==> src/rtl/fir_poly_pkg.sv <==
// Shared FSM state type and width helpers for the polyphase bank MAC.
package fir_poly_pkg;

  typedef enum logic [1:0] {
    StIdle,
    StMac,
    StOut
  } poly_state_e;

  // Index width for an n-entry table; never narrower than one bit.
  function automatic int unsigned idx_width(input int unsigned n);
    return (n <= 1) ? 1 : $clog2(n);
  endfunction

  // Accumulator width that holds a full-precision sum of len products.
  function automatic int unsigned acc_width(input int unsigned in_w,
                                            input int unsigned tap_w,
                                            input int unsigned len);
    return in_w + tap_w + idx_width(len);
  endfunction

endpackage

==> src/rtl/poly_bank_outfmt.sv <==
// Output reduction for the polyphase bank MAC: arithmetic shift, then either
// round-half-up plus saturation (POLY_BANK_ROUND_EN defined) or plain wrap.
module poly_bank_outfmt #(
  parameter int unsigned ACC_WIDTH    = 30,
  parameter int unsigned OUTPUT_WIDTH = 24,
  parameter int unsigned OUT_SHIFT    = 0
) (
  input  logic signed [ACC_WIDTH-1:0]    acc,
  output logic signed [OUTPUT_WIDTH-1:0] dout,
  output logic                           dout_sat
);

  // One guard bit above both widths so rounding and range checks never overflow.
  localparam int unsigned XW = (ACC_WIDTH > OUTPUT_WIDTH) ? ACC_WIDTH + 1 : OUTPUT_WIDTH + 1;

  logic signed [XW-1:0] acc_ext;
  logic signed [XW-1:0] shifted;

  assign acc_ext = {{(XW - ACC_WIDTH){acc[ACC_WIDTH-1]}}, acc};
  assign shifted = acc_ext >>> OUT_SHIFT;

`ifdef POLY_BANK_ROUND_EN
  logic                       round_bit;
  logic signed [XW-1:0]       rounded;
  logic [XW-OUTPUT_WIDTH:0]   upper;
  logic                       in_range;

  if (OUT_SHIFT > 0) begin : g_round
    assign round_bit = acc_ext[OUT_SHIFT-1];
  end else begin : g_no_round
    assign round_bit = 1'b0;
  end

  assign rounded  = shifted + {{(XW - 1){1'b0}}, round_bit};
  // Value fits when every bit from the output sign bit upward agrees.
  assign upper    = rounded[XW-1:OUTPUT_WIDTH-1];
  assign in_range = (&upper) | ~(|upper);

  // Clamp to the signed output range when the rounded value does not fit.
  always_comb begin
    dout     = rounded[OUTPUT_WIDTH-1:0];
    dout_sat = 1'b0;
    if (!in_range) begin
      dout_sat = 1'b1;
      dout     = rounded[XW-1] ? {1'b1, {(OUTPUT_WIDTH - 1){1'b0}}}
                               : {1'b0, {(OUTPUT_WIDTH - 1){1'b1}}};
    end
  end
`else
  logic unused_hi;

  assign dout      = shifted[OUTPUT_WIDTH-1:0];
  assign dout_sat  = 1'b0;
  assign unused_hi = ^shifted[XW-1:OUTPUT_WIDTH];
`endif

endmodule

==> src/rtl/poly_bank_mac.sv <==
// Polyphase bank MAC: one BANK_LEN-tap branch, one tap per cycle, valid/ready
// on both sides. Output reduction is selected by POLY_BANK_ROUND_EN
// (defined: round + saturate, undefined: wrap with dout_sat tied low).
module poly_bank_mac
  import fir_poly_pkg::*;
#(
  parameter int unsigned BANK_LEN     = 6,
  parameter int unsigned INPUT_WIDTH  = 12,
  parameter int unsigned TAP_WIDTH    = 16,
  parameter int unsigned OUTPUT_WIDTH = 24,
  parameter int unsigned OUT_SHIFT    = 0
) (
  input  logic                             clk,
  input  logic                             rst_n,
  input  logic                             din_valid,
  output logic                             din_ready,
  input  logic signed [INPUT_WIDTH-1:0]    din,
  input  logic                             coef_we,
  input  logic [idx_width(BANK_LEN)-1:0]   coef_addr,
  input  logic signed [TAP_WIDTH-1:0]      coef_data,
  output logic                             dout_valid,
  input  logic                             dout_ready,
  output logic signed [OUTPUT_WIDTH-1:0]   dout,
  output logic                             dout_sat
);

  localparam int unsigned AW        = idx_width(BANK_LEN);
  localparam int unsigned AW1       = AW + 1;
  localparam int unsigned ACC_WIDTH = acc_width(INPUT_WIDTH, TAP_WIDTH, BANK_LEN);
  localparam logic [AW-1:0] KLast    = AW'(BANK_LEN - 1);
  localparam logic [AW:0]   BankLenW = AW1'(BANK_LEN);

  poly_state_e                    state_q, state_d;
  logic [AW-1:0]                  k_q, k_d;
  logic signed [ACC_WIDTH-1:0]    acc_q, acc_d;
  logic signed [INPUT_WIDTH-1:0]  x_q [BANK_LEN];
  logic signed [INPUT_WIDTH-1:0]  x_d [BANK_LEN];
  logic signed [TAP_WIDTH-1:0]    coef_q [BANK_LEN];
  logic signed [TAP_WIDTH-1:0]    coef_d [BANK_LEN];
  logic signed [OUTPUT_WIDTH-1:0] dout_q, dout_d;
  logic                           dout_valid_q, dout_valid_d;
  logic                           dout_sat_q, dout_sat_d;

  logic signed [ACC_WIDTH-1:0]    x_ext, c_ext, prod, acc_sum;
  logic signed [OUTPUT_WIDTH-1:0] fmt_dout;
  logic                           fmt_sat;

  // Current tap product, widened first so the running sum cannot overflow.
  always_comb begin
    x_ext   = {{(ACC_WIDTH - INPUT_WIDTH){x_q[k_q][INPUT_WIDTH-1]}}, x_q[k_q]};
    c_ext   = {{(ACC_WIDTH - TAP_WIDTH){coef_q[k_q][TAP_WIDTH-1]}}, coef_q[k_q]};
    prod    = x_ext * c_ext;
    acc_sum = acc_q + prod;
  end

  // The final sum is formatted straight from acc_sum so dout registers on the
  // last MAC edge, keeping the loop at BANK_LEN+2 cycles per sample.
  poly_bank_outfmt #(
    .ACC_WIDTH   (ACC_WIDTH),
    .OUTPUT_WIDTH(OUTPUT_WIDTH),
    .OUT_SHIFT   (OUT_SHIFT)
  ) u_outfmt (
    .acc     (acc_sum),
    .dout    (fmt_dout),
    .dout_sat(fmt_sat)
  );

  // Next-state logic: coefficient writes, sample intake, MAC sequencing, output hold.
  always_comb begin
    state_d      = state_q;
    k_d          = k_q;
    acc_d        = acc_q;
    x_d          = x_q;
    coef_d       = coef_q;
    dout_d       = dout_q;
    dout_valid_d = dout_valid_q;
    dout_sat_d   = dout_sat_q;

    // MAC reads coef_q, so a same-cycle write is seen only from the next cycle.
    if (coef_we && ({1'b0, coef_addr} < BankLenW)) begin
      coef_d[coef_addr] = coef_data;
    end

    unique case (state_q)
      StIdle: begin
        if (din_valid) begin
          for (int unsigned i = 1; i < BANK_LEN; i++) begin
            x_d[i] = x_q[i-1];
          end
          x_d[0]  = din;
          acc_d   = '0;
          k_d     = '0;
          state_d = StMac;
        end
      end
      StMac: begin
        acc_d = acc_sum;
        k_d   = k_q + 1'b1;
        if (k_q == KLast) begin
          k_d          = '0;
          dout_d       = fmt_dout;
          dout_sat_d   = fmt_sat;
          dout_valid_d = 1'b1;
          state_d      = StOut;
        end
      end
      StOut: begin
        if (dout_ready) begin
          dout_valid_d = 1'b0;
          state_d      = StIdle;
        end
      end
      default: begin
        state_d = StIdle;
      end
    endcase
  end

  // State registers with synchronous active-low reset.
  always_ff @(posedge clk) begin
    if (!rst_n) begin
      state_q      <= StIdle;
      k_q          <= '0;
      acc_q        <= '0;
      dout_q       <= '0;
      dout_valid_q <= 1'b0;
      dout_sat_q   <= 1'b0;
      for (int unsigned i = 0; i < BANK_LEN; i++) begin
        x_q[i]    <= '0;
        coef_q[i] <= '0;
      end
    end else begin
      state_q      <= state_d;
      k_q          <= k_d;
      acc_q        <= acc_d;
      dout_q       <= dout_d;
      dout_valid_q <= dout_valid_d;
      dout_sat_q   <= dout_sat_d;
      x_q          <= x_d;
      coef_q       <= coef_d;
    end
  end

  assign din_ready  = rst_n & (state_q == StIdle);
  assign dout_valid = dout_valid_q;
  assign dout       = dout_q;
  assign dout_sat   = dout_sat_q;

endmodule

==> config.mk <==
export PLATFORM = ihp-sg13g2
export DESIGN_NAME = poly_bank_mac
export DESIGN_NICKNAME = d
export VERILOG_FILES = /design/src/rtl/fir_poly_pkg.sv /design/src/rtl/poly_bank_outfmt.sv /design/src/rtl/poly_bank_mac.sv
export SDC_FILE = /design/constraint.sdc
export NUM_CORES = 1
export LEC_CHECK = 0
export ABC_CLOCK_PERIOD_IN_PS = 7700
export BUFFER_PORTS_ARGS = -buffer_cell sg13g2_buf_2
export CAP_MARGIN = 20
export CORE_MARGIN = 17
export CORE_UTILIZATION = 40
export CTS_CLUSTER_SIZE = 7
export DETAILED_ROUTE_END_ITERATION = 7
export HOLD_SLACK_MARGIN = 0.08
export PLACE_DENSITY = 0.64
export SYNTH_ARGS = -nofsm -noshare
export SYNTH_HDL_FRONTEND = slang
export SYNTH_HIERARCHICAL = 1
export SYNTH_SLANG_ARGS = --single-unit
==> constraint.sdc <==
create_clock -name clk -period 7.7 [get_ports clk]
set_input_delay 0.385 -clock clk [delete_from_list [all_inputs] [get_ports clk]]
set_output_delay 0.385 -clock clk [all_outputs]
set_load 0.02 [all_outputs]
==> results_tabular.tex, run 1 <==
\begin{tabular}{lr}
\hline
Metric & Value \\
\hline
\multicolumn{2}{l}{\textbf{Floorplan}} \\
Tap cells & 0 \\
Floorplan row count & 84 \\
Starting utilization of the core area & about 40\% \\
Chip width & about 350 um \\
Overall die height & 355 um \\
Area of the placeable core & 102,000 um2 \\
IO Pins & 63 \\
Area enclosed by the die boundary & 126,000 um2 \\
\multicolumn{2}{l}{\textbf{Timing}} \\
Total negative slack & 0 ns \\
Worst-margin pin slew & 0.755 ns \\
Count of endpoints failing hold in the final timing report & 0 \\
Crit path setup slack, layout & 2.06 ns \\
Final period util & 73.2\% \\
Max transition margin & 69.9\% \\
RSZ-0062 raised after global routing & no \\
Number of max-fanout violations in the final report & 0 \\
Final count of pins violating max slew & 0 \\
Post-route clock skew & a little over 0.01 ns \\
Number of failing setup endpoints in the final timing report & 0 \\
Post-layout min period & 5.64 ns \\
Fmax & 177 MHz \\
\multicolumn{2}{l}{\textbf{Route}} \\
DRC violation count after routing & 0 \\
Via count of the routed design & about 19,000 \\
Initial DRC Count & 1,110 \\
Routed Wire Length & 82,700 um \\
Count of antenna-violating nets left after detailed routing & 0 \\
Routed length per instance & 27.2 um \\
Count of TritonRoute iterations in the first routing pass & 5 \\
Routed via count divided by cell count & 6.34 \\
\multicolumn{2}{l}{\textbf{Synth}} \\
Synthesis warning total & 4 \\
Avg Inst Size Synth & between 10 and 15 um2 \\
Synth Instances & just under 3,000 \\
Synth Cell Area & 41,100 um2 \\
\multicolumn{2}{l}{\textbf{Critical path}} \\
Nature of the critical path startpoint & register \\
Reg2reg start & k\_q[0] \\
Cell depth of the worst setup path & 26 \\
Highest-delay cell along the critical path & sg13g2\_a22oi\_1 \\
Most numerous cell on the critical path & sg13g2\_xnor2\_1 \\
R2r worst-path depth & 26 \\
Worst-path maximum fanout & 8 \\
Worst path arrival time & 5.79 ns \\
Largest stage delay, worst path & 0.32 ns \\
Buffering stage count on the worst path with inverters included & 3 \\
CP Data Required Time & 7.86 ns \\
WS Path Type & register to register \\
Kind of cell adding the most delay to the critical path & compound AO/OA/AOI/OAI gates \\
Launching element of the worst setup path & k\_q[0] \\
Category of the worst setup path capture point & register \\
\multicolumn{2}{l}{\textbf{Placement}} \\
Post-detail-place hpwl & 67,100 um \\
Worst slack after detailed placement & 2.01 ns \\
Total cell area at the placement stage & around 40,000 um2 \\
Number of port buffers & 62 \\
Last weighted congestion value of the routability-driven placer & 0.518 \\
\multicolumn{2}{l}{\textbf{Clocking}} \\
Clock edge transition at the registers on the reported setup and hold paths & 0.02 ns \\
Worst-case clock buffer depth & 3 \\
Max H-tree Level & 3 \\
Hold buffer count at CTS & 0 \\
Clock Tree Root & sg13g2\_buf\_16 \\
Post CTS Setup Buffer Count & 0 \\
TritonCTS clock tree & built \\
Post-cts gate resize count & 0 \\
Clk sink count & approximately 220 \\
Worst skew pair latency & 0.27 ns \\
CTS Buf Count & just over 40 \\
\multicolumn{2}{l}{\textbf{Pwr}} \\
Clock share of power & 37.2\% \\
Combinational share of power & 11.0\% \\
Power per unit of standard cell area & 73.6 nW/um2 \\
Int Power & 2.52 mW \\
Switching power & 0.587 mW \\
Part of the total power dissipated in sequential elements & between 50 and 60\% \\
Static leakage & 3900 nW \\
IR drop worst, VDD & $\sim$6.5 mV \\
Fraction of power spent switching nets & 18.9\% \\
\multicolumn{2}{l}{\textbf{GRT}} \\
Total global-route track usage & 8.47\% \\
Wire length of the first global-routing pass & approximately 130,000 um \\
Vias in the first global route & 19,400 \\
Number of antenna violations at the first check in global routing & 0 \\
Maximum number of pins on one net before global-route repair & 9 \\
Remaining global-route overflow & 0 \\
\multicolumn{2}{l}{\textbf{Final layout}} \\
Final design area excluding fillers & between 40,000 and 50,000 um2 \\
Share of final-layout standard cells stronger than drive strength 1 & 4.44\% \\
\# diodes & 0 \\
Layout-stage area growth over the synthesis result & 2.65\% \\
Final standard cell utilization of the core & approximately two fifths \\
Number of nets in the layout & between 3,000 and 4,000 \\
\multicolumn{2}{l}{\textbf{Outcome}} \\
Run status & finished, final reports clean \\
\multicolumn{2}{l}{\textbf{Worst hold path}} \\
Min-delay src & acc\_q[15] \\
Number of cells on the worst hold path & 2 \\
HP Class & register to register \\
\multicolumn{2}{l}{\textbf{Run}} \\
Total of max-cap violations & 0 \\
\hline
\end{tabular}
==> worst paths after layout <==
kind | end | slack [ns]
max | dout[22] | 2.06
min | acc_q[15] | 0.31
max reg2reg | dout[22] | 2.06
min reg2reg | acc_q[15] | 0.31
==> cell type report <==
type	instances	area [um2]
clock inverter	1	5.44
timing repair buffer	217	1690
clock buffer	41	1860
tie	224	1630
multi-input combinational	2291	25900
fill	6393	59400
sequential	223	10900
inverter	45	247
==> power by group through the flow <==
stage               Clock [mW]  Combinational [mW]  Sequential (mW)
CTS                       1.17               0.338             1.61
global route              1.21               0.374             1.61
floorplan                    0               0.310             1.62
finish                    1.16               0.341             1.61
global placement             0               0.335             1.62
detailed placement           0               0.337             1.62
==> per-layer routing <==
metal / up-vias / global-route usage (%) / routed length, um
Metal2: 8648 / 19.1 / 38800
Metal1: 10100 / - / -
Metal5: - / 0.0485 / 229
Metal4: 20 / 0.772 / 5000
Metal3: 562 / 14.5 / 38800
==> state kept, by name, indices dropped and copies added (netlist names) <==
signal      count
acc_q          24
dout           24
k_q             3
dout_sat        1
dout_valid      1
x_q            72
state_q         2
coef_q         96
==> per-stage QoR <==
stage	hold WS [ns]	power [mW]	instances
2_1_floorplan	0.282	1.93	3175
3_3_place_gp	0.296	1.96	3000
4_1_cts	0.300	3.12	3042
3_5_place_dp	0.301	1.96	3000
6_report	0.311	3.11	3042
5_1_grt	0.312	3.20	3042
==> worst reg2reg max path, delay by kind of cell (launching register included) <==
| kind | cells | stage delay (ns) |
|---|---|---|
| xor+xnor | 5 | 0.90 |
| simple gates | 8 | 1.52 |
| flops | 1 | 0.22 |
| mux | 3 | 0.52 |
| buf+inv | 3 | 0.82 |
| compound gates | 7 | 1.56 |
==> cell usage in the layout (no fill, tap or decap), types with 33 or more instances in the layout <==
master           count
sg13g2_dfrbpq_1    223
sg13g2_nand2b_1     45
sg13g2_a21oi_1     133
sg13g2_a21o_1       58
sg13g2_nor3_1       41
sg13g2_or2_1        57
sg13g2_buf_1       155
sg13g2_a22oi_1     186
sg13g2_tiehi       223
sg13g2_inv_1        45
sg13g2_mux2_1      294
sg13g2_nand2_1     284
sg13g2_xor2_1      105
sg13g2_nor2_1      143
sg13g2_nand3_1      56
sg13g2_nor2b_1      52
sg13g2_xnor2_1     244
sg13g2_and2_1      252
sg13g2_o21ai_1     173
sg13g2_buf_16       41
sg13g2_nand4_1      33
sg13g2_buf_2        62
(Power assumes the default switching activity.)
==> run 2: changes to the inputs <==
--- a/config.mk
+++ b/config.mk
@@ -5,7 +5,7 @@
 export SDC_FILE = /design/constraint.sdc
 export NUM_CORES = 1
 export LEC_CHECK = 0
-export ABC_CLOCK_PERIOD_IN_PS = 7700
+export ABC_CLOCK_PERIOD_IN_PS = 5120
 export BUFFER_PORTS_ARGS = -buffer_cell sg13g2_buf_2
 export CAP_MARGIN = 20
 export CORE_MARGIN = 17
@@ -13,7 +13,7 @@
 export CTS_CLUSTER_SIZE = 7
 export DETAILED_ROUTE_END_ITERATION = 7
 export HOLD_SLACK_MARGIN = 0.08
-export PLACE_DENSITY = 0.64
+export PLACE_DENSITY = 0.66
 export SYNTH_ARGS = -nofsm -noshare
 export SYNTH_HDL_FRONTEND = slang
 export SYNTH_HIERARCHICAL = 1
==> constraint.sdc (replaced) <==
create_clock -name clk -period 5.12 [get_ports clk]
set_input_delay 0.256 -clock clk [delete_from_list [all_inputs] [get_ports clk]]
set_output_delay 0.256 -clock clk [all_outputs]
set_load 0.02 [all_outputs]
==> run 2 against run 1 <==
  * Final cell count rose by 3.9%
  * Clock skew increased by 0.0025 ns
  * Non-clock buffer count is 118 higher
  * Worst hold slack worse by 0.093 ns
  * Combinational power rose by 57%
  * Highest routed layer unchanged
  * Sequential share of layout area fell by 0.72 points
  * Critical path depth grew 1
  * Utilization up 1.2 points
  * Critical path type unchanged
  * Total power is 51% higher
  * Critical endpoint is now dout[23]
  * Die area stayed put
  * Sequential power up 50%
==> results_tabular.tex, run 2 (synthesis gave the netlist of run 1 again) <==
\begin{tabular}{lr}
\hline
Metric & Value \\
\hline
\multicolumn{2}{l}{\textbf{Worst hold path}} \\
HP Class & input port to register (was register to register) \\
Number of cells on the worst hold path & 4 (was 2) \\
\multicolumn{2}{l}{\textbf{GRT}} \\
Number of antenna violations at the first check in global routing & 0 (unchanged) \\
Maximum number of pins on one net before global-route repair & 9 (unchanged) \\
Remaining global-route overflow & 0 (unchanged) \\
Vias in the first global route & 19,200 (was 19,400) \\
Total global-route track usage & 8.50\% (was 8.47\%) \\
Wire length of the first global-routing pass & 128,000 um (about the same) \\
\multicolumn{2}{l}{\textbf{Pwr}} \\
Switching power & 0.885 mW (was 0.587 mW) \\
Clock share of power & 36.9\% (was 37.2\%) \\
Part of the total power dissipated in sequential elements & 51.7\% (was 51.8\%) \\
Static leakage & 3840 nW (was 3900 nW) \\
Power per unit of standard cell area & 108 nW/um2 (was 73.6 nW/um2) \\
Int Power & 3.80 mW (was 2.52 mW) \\
IR drop worst, VDD & 6.54 mV (was 6.52 mV) \\
Pwr Total & 4.69 mW (was 3.11 mW) \\
Fraction of power spent switching nets & 18.9\% (about the same) \\
Combinational share of power & 11.4\% (was 11.0\%) \\
\multicolumn{2}{l}{\textbf{Route}} \\
Routed via count divided by cell count & 6.27 (was 6.34) \\
DRC violation count after routing & 0 (unchanged) \\
Routed Wire Length & 84,200 um (was 82,700 um) \\
Wire length on Metal4 & 5620 um (was 5000 um) \\
Post-route Metal2 wirelength & 40,600 um (was 38,800 um) \\
Initial DRC Count & 1,285 (was 1,110) \\
Metal3 layer wire length in the routed design & 37,800 um (was 38,800 um) \\
Count of antenna-violating nets left after detailed routing & 0 (unchanged) \\
Count of TritonRoute iterations in the first routing pass & 5 (unchanged) \\
Routed length per instance & 26.6 um (was 27.2 um) \\
Via count of the routed design & 19,800 (was 19,300) \\
\multicolumn{2}{l}{\textbf{Timing}} \\
Count of endpoints failing hold in the final timing report & 0 (unchanged) \\
Fmax & 213 MHz (was 177 MHz) \\
Crit path setup slack, layout & 0.415 ns (was 2.06 ns) \\
Final period util & 91.9\% (was 73.2\%) \\
Final count of pins violating max slew & 0 (unchanged) \\
Max transition margin & 58.9\% (was 69.9\%) \\
Total negative slack & 0 ns (unchanged) \\
Number of max-fanout violations in the final report & 0 (unchanged) \\
Post-layout min period & 4.71 ns (was 5.64 ns) \\
Post-route clock skew & 0.0128 ns (was 0.0103 ns) \\
Worst-margin pin slew & 1.03 ns (was 0.755 ns) \\
Number of failing setup endpoints in the final timing report & 0 (unchanged) \\
\multicolumn{2}{l}{\textbf{Critical path}} \\
Category of the worst setup path capture point & register (unchanged) \\
WS Path Type & register to register (unchanged) \\
Reg2Reg Capture Point & dout[23] (was dout[22]) \\
Reg2reg start & k\_q[0] (unchanged) \\
Launching element of the worst setup path & k\_q[0] (unchanged) \\
Worst-path maximum fanout & 8 (unchanged) \\
Largest stage delay, worst path & 0.34 ns (was 0.32 ns) \\
Worst path arrival time & 4.85 ns (was 5.79 ns) \\
R2r worst-path depth & 27 (was 26) \\
Reg-to-reg slack, setup & 0.41 ns (was 2.06 ns) \\
Highest-delay cell along the critical path & sg13g2\_a22oi\_1 (unchanged) \\
Nature of the critical path startpoint & register (unchanged) \\
Worst setup endpoint & dout[23] (was dout[22]) \\
CP Data Required Time & 5.27 ns (was 7.86 ns) \\
Most numerous cell on the critical path & sg13g2\_xnor2\_1 (unchanged) \\
\multicolumn{2}{l}{\textbf{Final layout}} \\
Number of nets in the layout & 3,197 (was 3,079) \\
Leading registers by flop count & coef\_q x96, x\_q x72 (unchanged) \\
Final standard cell utilization of the core & 42.7\% (was 41.5\%) \\
Number of flip-flops in the largest register & 96 (unchanged) \\
\# diodes & 0 (unchanged) \\
Share of final-layout standard cells stronger than drive strength 1 & 6.49\% (was 4.44\%) \\
Layout-stage area growth over the synthesis result & 5.61\% (was 2.65\%) \\
Largest reg by FF count & coef\_q (unchanged) \\
Most common cell after layout, fill and taps aside & sg13g2\_mux2\_1 (unchanged) \\
Commonest non-fill, non-tap cells in the layout & sg13g2\_mux2\_1, sg13g2\_nand2\_1, sg13g2\_and2\_1, sg13g2\_xnor2\_1, sg13g2\_tiehi (was sg13g2\_mux2\_1, sg13g2\_nand2\_1, sg13g2\_and2\_1, sg13g2\_xnor2\_1) \\
\multicolumn{2}{l}{\textbf{Clocking}} \\
Clock edge transition at the registers on the reported setup and hold paths & 0.02 ns (about the same) \\
Hold buffer count at CTS & 0 (unchanged) \\
TritonCTS clock tree & built (unchanged) \\
Worst skew pair latency & 0.27 ns (about the same) \\
Max H-tree Level & 3 (unchanged) \\
Clk sink count & 223 (unchanged) \\
Clock Tree Root & sg13g2\_buf\_16 (unchanged) \\
CTS Buf Count & 41 (unchanged) \\
Worst-case clock buffer depth & 3 (unchanged) \\
\multicolumn{2}{l}{\textbf{Placement}} \\
Worst slack after detailed placement & 0.0334 ns (was 2.01 ns) \\
Post-detail-place hpwl & 68,100 um (was 67,100 um) \\
Last weighted congestion value of the routability-driven placer & 0.513 (was 0.518) \\
Number of port buffers & 62 (unchanged) \\
\multicolumn{2}{l}{\textbf{Floorplan}} \\
Starting utilization of the core area & 40.5\% (unchanged) \\
Area of the placeable core & 102,000 um2 (unchanged) \\
Floorplan row count & 84 (unchanged) \\
IO Pins & 63 (unchanged) \\
Area enclosed by the die boundary & 126,000 um2 (unchanged) \\
Chip width & 355 um (unchanged) \\
Tap cells & 0 (unchanged) \\
Overall die height & 355 um (unchanged) \\
\multicolumn{2}{l}{\textbf{Run}} \\
Total of max-cap violations & 0 (unchanged) \\
\multicolumn{2}{l}{\textbf{Outcome}} \\
Run status & finished, final reports clean (unchanged) \\
\hline
\end{tabular}
## run 2: metal layers
metal	GRT usage, %	share of wire, %	vias to the layer above
Metal1	-	-	10300
Metal2	19.8	48	8813
Metal3	14.0	45	664
Metal4	0.762	6.7	28
Metal5	0.0216	0.20	-
## run 2: critical path, delay by kind of cell (launching register included)
kind	cells	cell delay, ns
AO/OA/AOI/OAI	5	1.10
XOR/XNOR	7	1.10
AND/OR/NAND/NOR	8	1.08
buffers and inverters	4	0.52
multiplexers	3	0.50
flip-flops	1	0.26
## run 2: repair_timing
item / in CTS / in global routing
gates resized for setup: 0 / 20
setup endpoints to repair: 0 / 23
setup buffers: 0 / 75
## run 2: metrics by stage
stage / hold slack [ns] / instance area, um2 / cells
CTS: 0.158 / 42600 / 3085
floorplan: 0.282 / 42800 / 3175
finish: 0.218 / 43400 / 3160
global route: 0.146 / 43400 / 3160
global placement: 0.298 / 40800 / 3043
detailed placement: 0.302 / 40800 / 3043
## run 2: final cells by class
type / instances / area (um2)
Sequential cell: 223 / 10900
Tie cell: 224 / 1630
Timing Repair Buffer: 335 / 2840
Clock inverter: 1 / 5.44
Fill cell: 6342 / 58200
Inverter: 45 / 247
Clock buffer: 41 / 1860
Multi-Input combinational cell: 2291 / 25900
## run 2: worst min path at each step
stage	from	to	slack, ns
final	dout_ready	state_q[1]	0.22
after global routing	dout_ready	state_q[1]	0.15
after CTS	dout_ready	state_q[1]	0.16
after detailed placement	acc_q[15]	acc_q[15]	0.30
after global placement	acc_q[15]	acc_q[15]	0.30
after floorplan	acc_q[15]	acc_q[15]	0.28
## run 2: power by group through the flow
stage          registers [mW]  clock network [mW]  logic [mW]
3_5_place_dp             2.44                   0       0.511
6_report                 2.42                1.73       0.534
5_1_grt                  2.43                1.83       0.584
3_3_place_gp             2.44                   0       0.506
4_1_cts                  2.42                1.76       0.513
2_1_floorplan            2.43                   0       0.466
==> run 3: changes to the inputs <==
--- a/config.mk
+++ b/config.mk
@@ -6,14 +6,15 @@
 export NUM_CORES = 1
 export LEC_CHECK = 0
 export ABC_CLOCK_PERIOD_IN_PS = 5120
-export BUFFER_PORTS_ARGS = -buffer_cell sg13g2_buf_2
 export CAP_MARGIN = 20
+export CORE_ASPECT_RATIO = 0.9
 export CORE_MARGIN = 17
 export CORE_UTILIZATION = 40
 export CTS_CLUSTER_SIZE = 7
 export DETAILED_ROUTE_END_ITERATION = 7
+export DONT_BUFFER_PORTS = 1
 export HOLD_SLACK_MARGIN = 0.08
-export PLACE_DENSITY = 0.66
+export PLACE_DENSITY = 0.65
 export SYNTH_ARGS = -nofsm -noshare
 export SYNTH_HDL_FRONTEND = slang
 export SYNTH_HIERARCHICAL = 1
==> run 3 against run 2 <==
  * Utilization shrank 0.89 points
  * Total power shrank 0.75%
  * Sequential power is essentially flat
  * Highest routed layer unchanged
==> results_tabular.tex, run 3 (synthesis gave the netlist of run 1 again) <==
\begin{tabular}{lr}
\hline
Metric & Value \\
\hline
\multicolumn{2}{l}{\textbf{Critical path}} \\
Category of the worst setup path capture point & register (unchanged) \\
Reg2reg start & k\_q[0] (unchanged) \\
Largest stage delay, worst path & 0.24 ns (was 0.34 ns) \\
Highest-delay cell along the critical path & sg13g2\_xor2\_1 (was sg13g2\_a22oi\_1) \\
Worst path arrival time & 4.92 ns (was 4.85 ns) \\
R2r worst-path depth & 29 (was 27) \\
Nature of the critical path startpoint & register (unchanged) \\
Most numerous cell on the critical path & sg13g2\_xor2\_1 (was sg13g2\_xnor2\_1) \\
Launching element of the worst setup path & k\_q[0] (unchanged) \\
Reg-to-reg slack, setup & 0.36 ns (was 0.41 ns) \\
CP Data Required Time & 5.28 ns (was 5.27 ns) \\
Worst-path maximum fanout & 8 (unchanged) \\
Reg2Reg Capture Point & dout[20] (was dout[23]) \\
WS Path Type & register to register (unchanged) \\
\multicolumn{2}{l}{\textbf{Timing}} \\
Worst hold slack & 0.0884 ns (was 0.218 ns) \\
Total negative slack & 0 ns (unchanged) \\
Max transition margin & 80.7\% (was 58.9\%) \\
Crit path setup slack, layout & 0.356 ns (was 0.415 ns) \\
Post-route clock skew & 0.0138 ns (was 0.0128 ns) \\
RSZ-0062 raised after global routing & no \\
Final count of pins violating max slew & 0 (unchanged) \\
Final period util & 93.0\% (was 91.9\%) \\
Number of failing setup endpoints in the final timing report & 0 (unchanged) \\
Count of endpoints failing hold in the final timing report & 0 (unchanged) \\
Fmax & 210 MHz (was 213 MHz) \\
Worst-margin pin slew & 0.485 ns (was 1.03 ns) \\
Post-layout min period & 4.76 ns (was 4.71 ns) \\
Number of max-fanout violations in the final report & 0 (unchanged) \\
\multicolumn{2}{l}{\textbf{Floorplan}} \\
Starting utilization of the core area & 40.8\% (was 40.5\%) \\
Tap cells & 0 (unchanged) \\
Floorplan row count & 79 (was 84) \\
Area enclosed by the die boundary & 126,000 um2 (about the same) \\
IO Pins & 63 (unchanged) \\
Chip width & 372 um (was 355 um) \\
Overall die height & 338 um (was 355 um) \\
Area of the placeable core & 101,000 um2 (was 102,000 um2) \\
\multicolumn{2}{l}{\textbf{Route}} \\
DRC violation count after routing & 0 (unchanged) \\
Routed via count divided by cell count & 6.37 (was 6.27) \\
Routed length per instance & 27.6 um (was 26.6 um) \\
Count of antenna-violating nets left after detailed routing & 0 (unchanged) \\
Routed Wire Length & 83,400 um (was 84,200 um) \\
Via count of the routed design & 19,300 (was 19,800) \\
Initial DRC Count & 1,241 (was 1,285) \\
Count of TritonRoute iterations in the first routing pass & 5 (unchanged) \\
\multicolumn{2}{l}{\textbf{Placement}} \\
Post-detail-place hpwl & 66,000 um (was 68,100 um) \\
Placed instance count & 2,958 (was 3,043) \\
Worst slack after detailed placement & 0.0814 ns (was 0.0334 ns) \\
Last weighted congestion value of the routability-driven placer & 0.555 (was 0.513) \\
Number of port buffers & 0 (was 62) \\
Total cell area at the placement stage & 40,000 um2 (was 40,800 um2) \\
\multicolumn{2}{l}{\textbf{Final layout}} \\
Largest reg by FF count & coef\_q (unchanged) \\
Share of final-layout standard cells stronger than drive strength 1 & 3.41\% (was 6.49\%) \\
Number of flip-flops in the largest register & 96 (unchanged) \\
Post-layout instance count excluding filler cells & 3,024 (was 3,160) \\
Number of nets in the layout & 3,061 (was 3,197) \\
Layout-stage area growth over the synthesis result & 2.50\% (was 5.61\%) \\
Final standard cell utilization of the core & 41.8\% (was 42.7\%) \\
Leading registers by flop count & coef\_q x96, x\_q x72 (unchanged) \\
\# diodes & 0 (unchanged) \\
Most common cell after layout, fill and taps aside & sg13g2\_mux2\_1 (unchanged) \\
Final design area excluding fillers & 42,200 um2 (was 43,400 um2) \\
Commonest non-fill, non-tap cells in the layout & sg13g2\_mux2\_1, sg13g2\_nand2\_1, sg13g2\_and2\_1, sg13g2\_xnor2\_1 (was sg13g2\_mux2\_1, sg13g2\_nand2\_1, sg13g2\_and2\_1, sg13g2\_xnor2\_1, sg13g2\_tiehi) \\
\multicolumn{2}{l}{\textbf{Clocking}} \\
TritonCTS clock tree & built (unchanged) \\
Worst-case clock buffer depth & 3 (unchanged) \\
Clock Tree Root & sg13g2\_buf\_16 (unchanged) \\
Worst skew pair latency & 0.28 ns (was 0.27 ns) \\
Hold buffer count at CTS & 0 (unchanged) \\
Max H-tree Level & 3 (unchanged) \\
Clock edge transition at the registers on the reported setup and hold paths & 0.02 ns (about the same) \\
CTS Buf Count & 41 (unchanged) \\
Clk sink count & 223 (unchanged) \\
\multicolumn{2}{l}{\textbf{GRT}} \\
Vias in the first global route & 19,000 (was 19,200) \\
Global-route Metal4 utilization & 0.583\% (was 0.762\%) \\
Metal3 usage & 14.8\% (was 14.0\%) \\
Most used routing layer in global routing & Metal2 (unchanged) \\
Wire length of the first global-routing pass & 127,000 um (was 128,000 um) \\
Metal2 capacity usage during global routing & 18.7\% (was 19.8\%) \\
Maximum number of pins on one net before global-route repair & 225 (was 9) \\
Remaining global-route overflow & 0 (unchanged) \\
Number of antenna violations at the first check in global routing & 0 (unchanged) \\
Total global-route track usage & 8.45\% (was 8.50\%) \\
\multicolumn{2}{l}{\textbf{Pwr}} \\
IR drop worst, VDD & 3.86 mV (was 6.54 mV) \\
Pwr Total & 4.66 mW (was 4.69 mW) \\
Power per unit of standard cell area & 110 nW/um2 (was 108 nW/um2) \\
Static leakage & 3850 nW (was 3840 nW) \\
\multicolumn{2}{l}{\textbf{Run}} \\
Total of max-cap violations & 0 (unchanged) \\
\multicolumn{2}{l}{\textbf{Worst hold path}} \\
Hold Crit Endpoint & dout[23] (was state\_q[1]) \\
Min-delay src & rst\_n (was dout\_ready) \\
Number of cells on the worst hold path & 1 (was 4) \\
HP Class & input port to register (unchanged) \\
\multicolumn{2}{l}{\textbf{Outcome}} \\
Run status & finished, final reports clean (unchanged) \\
\hline
\end{tabular}
[run 3: cell types whose count changed in the layout (fill, tap and decap cells not counted), moves of 3 or more]
| cell | delta |
|---|---|
| sg13g2_buf_8 | -5 |
| sg13g2_nand2_2 | -9 |
| sg13g2_a21oi_1 | +3 |
| sg13g2_buf_2 | -83 |
| sg13g2_nand2_1 | +9 |
| sg13g2_buf_1 | -48 |
| sg13g2_a21oi_2 | -3 |
[run 3: area by class of cell]
class	count	area, um2
multi-input combinational	2291	25900
clock buffer	41	1860
tie	224	1630
inverter	45	247
clock inverter	1	5.44
sequential	223	10900
fill	6278	58600
timing repair buffer	199	1620
[run 3: worst max-delay path by stage]
stage	endpoint	cells after the start
6_report	dout[20]	29
5_1_grt	dout[22]	26
4_1_cts	dout[22]	26
3_5_place_dp	dout[22]	26
3_3_place_gp	dout[22]	26
2_1_floorplan	dout[20]	37
[run 3: metal layers]
layer   routed length (um)  up-vias
Metal1                   -    10000
Metal2               39000     8718
Metal3               39700      518
Metal4                4370       16
Metal5                 216        -
[run 3: power breakdown]
part / internal (mW) / switching, mW
sequential: 2.40 / 0.0193
clock: 1.16 / 0.577
combinational: 0.215 / 0.273
total: 3.78 / 0.869
[run 3: timing repair]
action | in CTS | in global routing
endpoints found under the setup margin | 0 | 18
resized for setup | 0 | 2
setup buffers | 0 | 24
[run 3: worst max-delay path, delay by kind of cell (launching register included)]
kind                   cells  cell delay, ns
buffers and inverters      6            0.90
flip-flops                 1            0.19
multiplexers               2            0.29
AND/OR/NAND/NOR            6            0.78
XOR/XNOR                   6            1.13
AO/OA/AOI/OAI              9            1.32
